**src/rtl/am_error_monitor.sv**
```systemverilog
// Error-statistics monitor for 8x8 approximate multipliers: compares P_APPROX
// against the exact product and accumulates ED sum/max/error count over a run.
module am_error_monitor #(
   parameter int unsigned WIDTH     = 8,
   parameter int unsigned N_SAMPLES = 65536,
   parameter int unsigned CNT_W     = 17,
   parameter int unsigned SUM_W     = 32
) (
   input  logic                 clk,
   input  logic                 rst,
   input  logic                 start,
   input  logic                 in_valid,
   output logic                 in_ready,
   input  logic [WIDTH-1:0]     A,
   input  logic [WIDTH-1:0]     B,
   input  logic [2*WIDTH-1:0]   P_APPROX,
   output logic                 busy,
   output logic                 done,
   output logic [CNT_W-1:0]     smp_cnt,
   output logic [CNT_W-1:0]     err_cnt,
   output logic [SUM_W-1:0]     ed_sum,
   output logic [2*WIDTH-1:0]   ed_max
);

   localparam int unsigned PW = 2 * WIDTH;
   localparam int unsigned XW = ((SUM_W > PW) ? SUM_W : PW) + 1;

   typedef enum logic [1:0] {IDLE, RUN, DRAIN, DONE} state_t;

   state_t           state, state_nx;
   logic [CNT_W-1:0] acc_cnt;
   logic             v1, v2;
   logic [WIDTH-1:0] a1, b1;
   logic [PW-1:0]    p1, ed2;
   logic [PW-1:0]    exact_c, ed_c;
   logic [XW-1:0]    sum_ext;
   logic             accept, last_acc;

   assign accept   = (state == RUN) && in_valid && !start;
   assign last_acc = accept && (acc_cnt == CNT_W'(N_SAMPLES - 1));
   assign exact_c  = PW'(a1) * PW'(b1);
   assign ed_c     = (exact_c >= p1) ? (exact_c - p1) : (p1 - exact_c);
   assign sum_ext  = XW'(ed_sum) + XW'(ed2);

   always_ff @(posedge clk) begin
      if (rst) state <= IDLE;
      else     state <= state_nx;
   end

   always_comb begin
      state_nx = state;
      in_ready = 1'b0;
      busy     = 1'b0;
      done     = 1'b0;
      case (state)
         IDLE:  ;
         RUN: begin
            in_ready = 1'b1;
            busy     = 1'b1;
            if (last_acc) state_nx = DRAIN;
         end
         DRAIN: begin
            busy = 1'b1;
            if (!v1 && !v2) state_nx = DONE;
         end
         DONE:  done = 1'b1;
         default: state_nx = IDLE;
      endcase
      // start from any state restarts the run; it also overrides a same-edge accept
      if (start) state_nx = RUN;
   end

   always_ff @(posedge clk) begin
      if (rst) begin
         v1      <= 1'b0;
         v2      <= 1'b0;
         a1      <= '0;
         b1      <= '0;
         p1      <= '0;
         ed2     <= '0;
         acc_cnt <= '0;
         smp_cnt <= '0;
         err_cnt <= '0;
         ed_sum  <= '0;
         ed_max  <= '0;
      end else if (start) begin
         v1      <= 1'b0;
         v2      <= 1'b0;
         acc_cnt <= '0;
         smp_cnt <= '0;
         err_cnt <= '0;
         ed_sum  <= '0;
         ed_max  <= '0;
      end else begin
         v1 <= accept;
         if (accept) begin
            a1      <= A;
            b1      <= B;
            p1      <= P_APPROX;
            acc_cnt <= acc_cnt + CNT_W'(1);
         end
         v2 <= v1;
         if (v1) ed2 <= ed_c;
         if (v2) begin
            smp_cnt <= smp_cnt + CNT_W'(1);
            if (ed2 != '0) err_cnt <= err_cnt + CNT_W'(1);
            // any carry above SUM_W bits pins the sum at all-ones until cleared
            if (|sum_ext[XW-1:SUM_W]) ed_sum <= '1;
            else                      ed_sum <= sum_ext[SUM_W-1:0];
            if (ed2 > ed_max) ed_max <= ed2;
         end
      end
   end

endmodule
```
**config.mk**
```make
export PLATFORM = asap7
export DESIGN_NAME = am_error_monitor
export DESIGN_NICKNAME = d
export VERILOG_FILES = /design/src/rtl/am_error_monitor.sv
export SDC_FILE = /design/constraint.sdc
export NUM_CORES = 1
export LEC_CHECK = 0
export BUFFER_PORTS_ARGS = -buffer_cell BUFx2_ASAP7_75t_R
export CORE_ASPECT_RATIO = 0.75
export CORE_UTILIZATION = 25
export CORNER = TC
export CTS_BUF_LIST = BUFx4_ASAP7_75t_R BUFx8_ASAP7_75t_R BUFx16f_ASAP7_75t_R
export DETAILED_ROUTE_END_ITERATION = 10
export SLEW_MARGIN = 0
export SYNTH_ARGS = -nofsm -noshare
export SYNTH_HDL_FRONTEND = slang
export SYNTH_SLANG_ARGS = --single-unit
```
**constraint.sdc**
```tcl
# times in ps, capacitances in fF
create_clock -name clk -period 2580 [get_ports clk]
set_input_delay 387 -clock clk [delete_from_list [all_inputs] [get_ports clk]]
set_output_delay 387 -clock clk [all_outputs]
set_load 3 [all_outputs]
```
# Yosys cells after proc, flatten, opt, wreduce, memory -nomap -nowiden
# Index checks and enable logic that the tools add are counted.
[classes] addsub=6 mul=1 order_cmp=2 n_eq_ne=8 mux=9 bitwise_logic=1 reduce_logical=18
[ops] operator="adder 17 x 1 -> 17 bit, second input constant" count=3
[ops] operator="adder 32 x 16 -> 33 bit" count=1
[ops] operator="2-to-1 mux 32 bit" count=1
[ops] operator="subtractor 16 bit" count=2
[ops] operator="equality test 17 x 16 -> 1 bit, second input constant" count=1
[ops] operator="greater-or-equal comparator 16 bit" count=1
[ops] operator="greater-than comparator 16 bit" count=1
[ops] operator="multiplier 8 x 8 -> 16 bit" count=1
[ops] operator="2-to-1 mux 16 bit" count=1
[ops] operator="nonzero test 16 bit" count=1
[ops] operator="AND reduction 2 bit" count=4
[ops] operator="inequality test 3 bit, second input constant" count=2
[ops] operator="AND reduction 3 bit" count=2
[ops] operator="equality test 2 bit, second input constant" count=2
[ops] operator="logical AND 1 bit" count=4
[ops] operator="2-to-1 mux 1 bit" count=4
[ops] operator="2-to-1 mux 2 bit" count=2
[ops] operator="inequality test 2 bit, second input constant" count=2
[ops] operator="one-hot mux 2 bit (2 select lines)" count=1
[ops] operator="OR reduction 2 bit" count=2
[ops] operator="zero test 1 bit" count=3
[ops] operator="nonzero test 3 bit" count=1
[ops] operator="equality test 2 x 1 -> 1 bit, second input constant" count=1
[ops] operator="nonzero test 2 bit" count=1
[ops] operator="NOT 1 bit" count=1
[totals] reg_bits=151 in_bits=36 out_inout_bits=85 elab_cells=58

# Depth between registers and ports, before layout
# Gate-level depths: netlist of the first run.
[depth] word_depth=7 mapped_depth=26 mapped_depth_nobuf=23

# Worst setup path before layout of the first run
# Ideal clock, no wire load.
[synth_path] path_type="register to register" startpoint="reg a1[0]" endpoint="reg ed2[11]" setup_ps=20.0 arrival_ps=872.9 t_required_ps=2560.0 path_slack_ps=1687.1 stages_incl_launch_ff=26 n_path_buf=3 synth_period_minus_slack_ps=892.9 cell_sequence="DFFHQNx1 > BUFx3 > BUFx2 > OR4x1 > INVx1 > FAx1 > XOR2x2 > FAx1 > FAx1 > INVx1 > FAx1 > INVx2 > FAx1 > INVx1 > OA22x2 > AO21x1 > XNOR2x2 > XNOR2x2 > OR4x1 > OA221x2 > OA21x2 > OA31x2 > BUFx6f > NAND2x1 > AND3x1 > OA31x2"
[synth_via] elab_chain_len=3 word_cells_on_any_way=5 cone_classes="add/sub: 2; mul: 1; order compare: 1; mux: 1"
[synth_lines] item="start: declaration" line="33" source="logic [WIDTH-1:0] a1, b1;"
[synth_lines] item="start signal: assignment" line="77" source="a1 <= '0;"
[synth_lines] item="start signal: assignment" line="97" source="a1 <= A;"
[synth_lines] item="multiplier 8 x 8 -> 16 bit *" line="41" source="assign exact_c = PW'(a1) * PW'(b1);"
[synth_lines] item="subtractor 16 bit / greater-or-equal comparator 16 bit (equally long branches)" line="42" source="assign ed_c = (exact_c >= p1) ? (exact_c - p1) : (p1 - exact_c);"
[synth_lines] item="2-to-1 mux 16 bit *" line="42"
[synth_lines] item="end signal: assignment" line="80" source="ed2 <= '0;"
[synth_lines] item="end signal: assignment" line="103" source="if (v1) ed2 <= ed_c;"
[synth_lines] item="end: declaration" line="34" source="logic [PW-1:0] p1, ed2;"
# Every way passes the cells marked *; elsewhere a longest branch is shown, timed or not.
# A chain may end at the register's enable or synchronous reset.

# Worst setup path in the final report of the first run
[layout_path] startpoint="reg b1[2]" endpoint="reg ed2[10]"
[layout_via] elab_chain_len=3 word_cells_on_any_way=5 cone_classes="add/sub: 2; mul: 1; order compare: 1; mux: 1"
[layout_lines] item="start: declaration" line="33"
[layout_lines] item="start signal: assignment" line="78" source="b1 <= '0;"
[layout_lines] item="start signal: assignment" line="98" source="b1 <= B;"
[layout_lines] item="multiplier 8 x 8 -> 16 bit *" line="41"
[layout_lines] item="subtractor 16 bit / greater-or-equal comparator 16 bit (equally long branches)" line="42"
[layout_lines] item="2-to-1 mux 16 bit *" line="42"
# Marked as above.

==> results of run 1 <==
Yosys cell counts, types with 8 or more instances:
cell / instances / share of area (%)
NAND2x1: 118 / 6.2
DFFHQNx1: 151 / 26
FAx1: 38 / 4.7
OR4x1: 26 / 1.6
AO221x1: 11 / 0.96
XNOR2x2: 69 / 6.6
AND2x2: 48 / 2.5
MAJx2: 41 / 3.2
OAI21x1: 31 / 2.2
INVx1: 193 / 5.1
XOR2x2: 31 / 3.0
OA31x2: 8 / 1.0
OR2x2: 59 / 3.1
AOI21x1: 16 / 1.1
AND4x1: 14 / 0.86
OR3x1: 70 / 3.7
BUFx2: 64 / 2.8
OA211x2: 71 / 5.0
AND3x1: 75 / 3.9
AO21x1: 36 / 1.9
NOR2x1: 98 / 5.1
OA21x2: 41 / 2.5
metal layers:
metal	global-route usage, %	vias to the layer above	part of all wire (%)
M1	-	4648	-
M2	13.9	6604	43
M3	9.95	614	45
M4	2.28	74	9.8
M5	1.20	0	2.3
M6	0	0	0
M7	0	-	0
power groups by stage:
stage / sequential [mW] / clock [mW] / combinational, mW
2_1_floorplan: 0.0739 / 0 / 0.0272
3_3_place_gp: 0.0757 / 0 / 0.0278
3_5_place_dp: 0.0758 / 0 / 0.0280
4_1_cts: 0.0737 / 0.0903 / 0.0281
5_1_grt: 0.0736 / 0.0927 / 0.0294
6_report: 0.0736 / 0.0892 / 0.0279
cell families (layout without fill, tap and decap cells):
group           count (synthesis)  in the layout  share of synthesized area [%]
flops                         151            151                           26.4
simple gates                  526            526                           28.4
compound gates                252            252                           18.4
buf+inv                       270            351                           8.70
fa+ha+maj                      79             79                           7.88
xor+xnor                      105            105                           10.1
metrics by stage:
step / util (%) / hold WS, ps / setup WS [ps]
2_1_floorplan: - / 54.2 / 1687
3_3_place_gp: 26.7 / 60.2 / 1589
3_5_place_dp: 26.7 / 61.4 / 1572
4_1_cts: 28.0 / 61.4 / 1563
5_1_grt: 28.0 / 64.2 / 1519
6_report: 28.0 / 61.1 / 1561
worst register-to-register path: stages (launching register included):
cell and delay [ps]:
DFFHQNx1 104, NOR2x1 43, FAx1 49, INVx1 19, FAx1 42, INVx1 20
FAx1 72, INVx1 17, FAx1 157, OA211x2 72, AO21x1 33, OA211x2 36
OR4x1 53, OR4x1 51, OA221x2 48, OA21x2 31, OA31x2 54, OR2x2 42
OA211x2 36, AO221x1 31
layout by cell type (no fill, tap or decap), types with 7 or more instances in the layout:
master / count
AND2x2: 48
AND3x1: 75
AND4x1: 14
AO21x1: 36
AO221x1: 11
AO22x1: 7
AOI21x1: 16
BUFx16f: 17
BUFx2: 120
DFFHQNx1: 151
FAx1: 38
INVx1: 193
MAJx2: 41
NAND2x1: 118
NOR2x1: 98
OA211x2: 71
OA21x2: 41
OA31x2: 8
OAI21x1: 31
OR2x2: 59
OR3x1: 70
OR4x1: 26
XNOR2x2: 69
XOR2x2: 31
flip-flops by register name, summed over array words and instances, names as in the netlist, 16 cells and up:
name     count
acc_cnt     17
ed2         16
p1          16
smp_cnt     17
err_cnt     17
ed_max      16
ed_sum      32
worst max-delay path by stage:
| stage | end | depth (start not counted) | startpoint | slack [ps] |
|---|---|---|---|---|
| detailed placement | ed2[10] | 19 | b1[6] | 1572 |
| floorplan | ed2[11] | 25 | a1[0] | 1687 |
| global placement | ed2[10] | 19 | b1[2] | 1589 |
| finish | ed2[10] | 19 | b1[2] | 1561 |
| global route | ed2[10] | 19 | b1[6] | 1519 |
| CTS | ed2[10] | 19 | b1[6] | 1563 |
cell type report:
type                       instances  area, sq um
fill                            2959          475
multi-input combinational        962          108
sequential                       151         44.0
timing repair buffer             124         9.10
inverter                         195         8.56
tap                              206         6.01
clock buffer                      18         5.63
clock inverter                    14         2.74
==> qor.yml, run 1 <==
grt_first_pass_wirelength_um: 5510
cp_common_cell: "FAx1"
critPathMaxFanout: 19
r2r_end: "ed2[10]"
swShare_pct: 29.5
crit_chain: "NOR2x1 > FAx1 > INVx1 > FAx1 > INVx1 > FAx1 > INVx1 > FAx1 > OA211x2 > AO21x1 > OA211x2 > OR4x1 > OR4x1 > OA221x2 > OA21x2 > OA31x2 > OR2x2 > OA211x2 > AO221x1"
clk_latency_ps: 87
ys_async_sr_fraction_pct: 0
worstRegToRegCells: 19
die_h_um: 24.4
ant_nets: 0
hpwl_um: 2790
cts_hold_buf: 0
gp_congestion: 0.549
synth_seq_cells: 151
clock_sinks: 151
htree_num_levels: 4
holdCritStartpoint: "ed_sum[31]"
hold_viol: 0
min_to: "ed_sum[31]"
coreArea_sq_um: 659
rr_startpoint: "b1[2]"
slew_violations: 0
min_period_over_period_pct: 39.5
drcViolationCount: 0
path_buf_inv: 3
period_needed_ps: 1019
critPathRequiredTime_ps: 2653
clkTransAtPathRegs_ps: 14
setup_viol: 0
crit_arrival_ps: 1091
clock_path_buffers: 2
ys_types: 44
final_layout_size_suffix_gt1_share_pct: 37.2
first_pass_iters: 4
fin_area_sq_um: 184
avgViaCountPerCell: 7.15
crit_type: "flip-flop to flip-flop"
wl_um: 3590
hold_path_depth: 1
ir_worst_vdd_mv: 0.512
grt_setup_unrepaired: "no"
cts_tree: "built"
syn-num-nets: 1457
grt-ovfl-total: 0
cts_resized: 0
fmax_mhz: 981
slowest_stage: "FAx1"
rrSetupSlack_ps: 1561
root_buffer: "BUFx8"
vias: 11940
internal-power_mw: 0.134
dieWidth_um: 31.8
syn-instance-count: 1383
cp_top_family: "compound AO/OA/AOI/OAI gates"
skew_ps: 13.2
combPwrFrac_pct: 14.7
grt_pass1_vias: 10686
io_buffers: 120
total_power_mw: 0.191
initial_core_util_pct: 25.3
min_path_type: "flip-flop to flip-flop"
routedWlPerCell_um: 2.15
post_dp_cell_area_sq_um: 176
wl_m4_um: 351
rows: 82
drt_iter0_markers: 295
area_growth_pct: 10.5
fin_setup_tns_ps: 0
p_per_area_mw_per_mm2: 1040
die-area_sq_um: 775
grt_max_degree: 97
avgSynthCellArea_sq_um: 0.121
cp-start-kind: "flip-flop"
power.static_leakage_nw: 185
drt-m2-wl_um: 1550
tightest_slew_ps: 274
wl_m3_um: 1600
synth_ff_type: "DFFHQNx1"
cts_setup_buffers: 0
ys_seq_area_share_pct: 26.4
ios: 121
finalNonFillerCells: 1670
p_switching_mw: 0.0563
pwr-share-seq_pct: 38.6
slew_headroom_pct: 14.5
fin_nets: 1525
antenna_cells: 0
numCtsBuffers: 17
status: "completed"
yosys_warnings: 1
post-place-cells: 1638
cp_slowest_stage_delay_ps: 157
synth_area_sq_um: 167
power_frac_clock_pct: 46.8
worstSetupEndpointType: "flip-flop"
grt_usage_pct: 5.56
cap_violations: 0
(Power assumes the default switching activity.)
==> inputs of run 2 (changes only) <==
==> constraint.sdc (replaced) <==
# times in ps, capacitances in fF
create_clock -name clk -period 900 [get_ports clk]
set_input_delay 135 -clock clk [delete_from_list [all_inputs] [get_ports clk]]
set_output_delay 135 -clock clk [all_outputs]
set_load 3 [all_outputs]
==> qor.yml, run 2 (same netlist as run 1, synthesis figures left out) <==
drt_iter0_markers: 295
rows: 82
dieWidth_um: 31.8
critPathRequiredTime_ps: 965
worstSetupEndpointType: "flip-flop"
ir_worst_vdd_mv: 1.32
first_pass_iters: 4
clock_sinks: 151
crit_type: "flip-flop to flip-flop"
cp-start-kind: "flip-flop"
grt_first_pass_wirelength_um: 5680
period_needed_ps: 878
htree_num_levels: 4
grt-ovfl-total: 0
antenna_cells: 0
root_buffer: "BUFx8"
r2r_end: "ed2[14]"
setup_viol: 0
postLayoutCoreUtil_pct: 28.6
wl_um: 3650
routedWlPerCell_um: 2.12
die-area_sq_um: 775
rr_startpoint: "b1[3]"
holdCritStartpoint: "ed_sum[31]"
hold_path_depth: 1
cts_hold_buf: 0
n_fill_cell: 2980
numCtsBuffers: 17
finalNonFillerCells: 1720
clk_latency_ps: 84
crit_arrival_ps: 943
final_cell_mix: "INVx1, DFFHQNx1, BUFx2, NAND2x1, NOR2x1"
clkTransAtPathRegs_ps: 14
clock_path_buffers: 2
hpwl_um: 2860
total_power_mw: 0.552
critPathMaxFanout: 9
fin_nets: 1575
die_h_um: 24.4
avgViaCountPerCell: 6.99
min_to: "ed_sum[31]"
final_layout_size_suffix_gt1_share_pct: 39.4
largest_reg_flops: 32
grt_max_degree: 90
rrSetupSlack_ps: 22
slew_headroom_pct: 3.01
post-place-cells: 1665
initial_core_util_pct: 25.3
tightest_slew_ps: 310
coreArea_sq_um: 659
io_buffers: 120
fmax_mhz: 1140
ios: 121
status: "completed"
slew_violations: 0
cts_tree: "built"
fin_area_sq_um: 188
min_path_type: "flip-flop to flip-flop"
layout_commonest_cell: "INVx1"
ant_nets: 0
skew_ps: 9.18
cap_violations: 0
fin_setup_tns_ps: 0
regMostFlops: "ed_sum"
gp_congestion: 0.558
worstRegToRegCells: 25
vias: 12030
power.static_leakage_nw: 195
area_growth_pct: 13.0
min_period_over_period_pct: 97.5
grt_pass1_vias: 10999
drcViolationCount: 0
hold_viol: 0
p_per_area_mw_per_mm2: 2930
post_dp_cell_area_sq_um: 178
grt_usage_pct: 5.73
-- run 2: area by class of cell --
cell class,count,area [sq um],area share (%)
Clock buffer,20,5.98,3.17
Clock inverter,12,1.72,0.913
Inverter,195,8.56,4.54
Multi-Input combinational cell,962,108,57.4
Sequential cell,151,44.1,23.4
Tap cell,206,6.01,3.19
Timing Repair Buffer,174,13.9,7.40
-- run 2: what timing repair did --
item / 4_1_cts / 5_1_grt
setup endpoints to repair: 5 / 15
pin swaps: 7 / 11
hold endpoints to repair: 0 / 0
setup buffers: 9 / 14
resized for setup: 2 / 4
-- run 2: metrics by stage --
step	setup WS (ps)	hold slack [ps]
detailed placement	-9.53	61.1
global route	-0.674	63.9
floorplan	7.12	54.2
global placement	-2.23	59.8
CTS	2.99	61.2
finish	22.1	61.5
-- run 2: how the worst max path moves through the flow --
stage	startpoint	endpoint	slack (ps)	cells after the start
after detailed placement	a1[1]	ed2[7]	-10	23
after global placement	b1[2]	ed2[2]	-2	23
after CTS	a1[2]	ed2[7]	3	21
after floorplan	a1[0]	ed2[11]	7	25
final	b1[3]	ed2[14]	22	25
after global routing	b1[3]	ed2[7]	-0.7	25
-- run 2: worst max-delay path: stages (launching register included) --
cell	delay, ps
DFFHQNx1	57
BUFx6f	29
OR4x1	37
INVx1	14
FAx1	40
BUFx3	25
XOR2x2	35
FAx1	65
FAx1	37
INVx1	21
FAx1	31
INVx2	19
FAx1	30
INVx1	22
OA22x2	35
AO21x1	28
XNOR2x2	37
XNOR2x2	44
OR4x1	43
OA221x2	45
OA21x2	31
OA31x2	32
BUFx3	26
AO21x1	23
XNOR2x2	30
OA21x2	21
-- run 2: per-layer routing --
| layer | wire (um) | GRT usage [%] |
|---|---|---|
| M2 | 1600 | 14.6 |
| M3 | 1610 | 10.2 |
| M4 | 367 | 2.32 |
| M5 | 68 | 0.998 |
| M6 | 0 | 0 |
| M7 | 0 | 0 |
-- run 2: report_power, final --
group	switching, mW	internal [mW]	total, mW
Combinational	0.0485	0.0439	0.0926
Clock	0.103	0.149	0.252
Sequential	0.00425	0.204	0.208
Total	0.156	0.397	0.552
==> inputs of run 3 (changes only) <==
--- a/config.mk
+++ b/config.mk
@@ -9,7 +9,6 @@
 export CORE_ASPECT_RATIO = 0.75
 export CORE_UTILIZATION = 25
 export CORNER = TC
-export CTS_BUF_LIST = BUFx4_ASAP7_75t_R BUFx8_ASAP7_75t_R BUFx16f_ASAP7_75t_R
 export DETAILED_ROUTE_END_ITERATION = 10
 export SLEW_MARGIN = 0
 export SYNTH_ARGS = -nofsm -noshare
==> qor.yml, run 3 (same netlist as run 1, synthesis figures left out) <==
status: "completed"
grt-ovfl-total: 0
swShare_pct: 27.8
p_per_area_mw_per_mm2: 2980
grt_first_pass_wirelength_um: 5690
n_fill_cell: 2982
critPathRequiredTime_ps: 965
root_buffer: "BUFx8"
power_frac_clock_pct: 46.6
fin_setup_tns_ps: 0
pwr-share-seq_pct: 37.0
internal-power_mw: 0.406
rrSetupSlack_ps: 22
min_path_type: "flip-flop to flip-flop"
htree_num_levels: 4
regMostFlops: "ed_sum"
layout_commonest_cell: "INVx1"
tightest_slew_ps: 309
largest_reg_flops: 32
hold_viol: 0
cap_violations: 0
startpoint: "b1[3]"
ant_nets: 0
first_pass_iters: 4
routedWlPerCell_um: 2.13
antenna_cells: 0
fin_nets: 1575
io_buffers: 120
vias: 12038
initial_core_util_pct: 25.3
die_h_um: 24.4
drcViolationCount: 0
slew_violations: 0
coreArea_sq_um: 659
period_needed_ps: 878
setup_viol: 0
clkTransAtPathRegs_ps: 14
p_switching_mw: 0.156
crit_arrival_ps: 943
pre_cts_ws_ps: -9.53
dieWidth_um: 31.8
fmax_mhz: 1140
clock_sinks: 151
skew_ps: 8.81
cp-start-kind: "flip-flop"
cts_tree: "built"
hpwl_um: 2860
clock_path_buffers: 2
ir_worst_vdd_mv: 1.33
rr_startpoint: "b1[3]"
final_layout_size_suffix_gt1_share_pct: 39.4
crit_type: "flip-flop to flip-flop"
hold_path_depth: 1
worstRegToRegCells: 25
clk_latency_ps: 84
final_cell_mix: "INVx1, DFFHQNx1, BUFx2, NAND2x1, NOR2x1"
grt_pass1_vias: 11009
finalNonFillerCells: 1720
avgViaCountPerCell: 7.00
power.static_leakage_nw: 196
critPathMaxFanout: 9
total_power_mw: 0.562
area_growth_pct: 13.2
rows: 82
crit_end: "ed2[14]"
die-area_sq_um: 775
worstSetupEndpointType: "flip-flop"
grt_usage_pct: 5.74
min_period_over_period_pct: 97.6
gp_congestion: 0.558
post-place-cells: 1665
drt_iter0_markers: 269
layout_setup_ws_ps: 22.0
numCtsBuffers: 17
hold_ws_ps: 61.5
r2r_end: "ed2[14]"
slew_headroom_pct: 3.34
ios: 121
wl_um: 3660
grt_max_degree: 90
combPwrFrac_pct: 16.5
run 3: cell types whose count changed in the layout (fill, tap and decap cells not counted):
cell | before | now
BUFx10 | 0 | 2
BUFx4f | 0 | 2
BUFx8 | 3 | 1
INVx2 | 4 | 2
BUFx16f | 17 | 16
BUFx24 | 0 | 1
run 3: critical path, stage by stage (launching register included):
cell and delay [ps]:
DFFHQNx1 57, BUFx6f 29, OR4x1 37, INVx1 14, FAx1 40, BUFx3 25, XOR2x2 35, FAx1 65
FAx1 37, INVx1 21, FAx1 31, INVx2 19, FAx1 30, INVx1 22, OA22x2 35, AO21x1 28
XNOR2x2 37, XNOR2x2 44, OR4x1 43, OA221x2 45, OA21x2 31, OA31x2 32, BUFx3 26, AO21x1 23
XNOR2x2 30, OA21x2 21
run 3: power by group through the flow:
stage          sequential, mW  combinational (mW)  clock, mW
2_1_floorplan           0.212              0.0778          0
6_report                0.208              0.0925      0.262
4_1_cts                 0.208              0.0876      0.264
3_5_place_dp            0.214              0.0870          0
3_3_place_gp            0.214              0.0864          0
5_1_grt                 0.208              0.0970      0.272
run 3: stage by stage:
stage	area [sq um]	utilization, %
finish	189	28.6
global route	189	28.6
CTS	187	28.4
detailed placement	178	27.1
global placement	178	27.1
floorplan	167	-
run 3: what timing repair did:
item | CTS | global route
setup buffers | 9 | 14
pin swaps | 7 | 11
hold buffers | 0 | 0
endpoints found under the setup margin | 5 | 15
resized for setup | 2 | 4
hold endpoints to repair | 0 | 0
run 3: worst min-delay path by stage:
stage	from	end	slack, ps
2_1_floorplan	ed_sum[31]	ed_sum[31]	54
3_3_place_gp	ed_sum[31]	ed_sum[31]	60
3_5_place_dp	ed_sum[31]	ed_sum[31]	61
4_1_cts	ed_sum[31]	ed_sum[31]	61
5_1_grt	ed_sum[31]	ed_sum[31]	64
6_report	ed_sum[31]	ed_sum[31]	62
run 3: cell type report:
cell class	count	area, sq um	share of cell area, %
inverter	195	8.56	4.54
tap	206	6.01	3.18
multi-input combinational	962	108	57.3
clock buffer	22	6.39	3.38
timing repair buffer	174	13.9	7.39
clock inverter	10	1.60	0.850
sequential	151	44.1	23.4
run 3: metal layers:
layer  routed length, um  global-route usage (%)
M5                    68                   0.998
M7                     0                       0
M3                  1610                    10.2
M2                  1610                    14.6
M6                     0                       0
M4                   364                    2.32
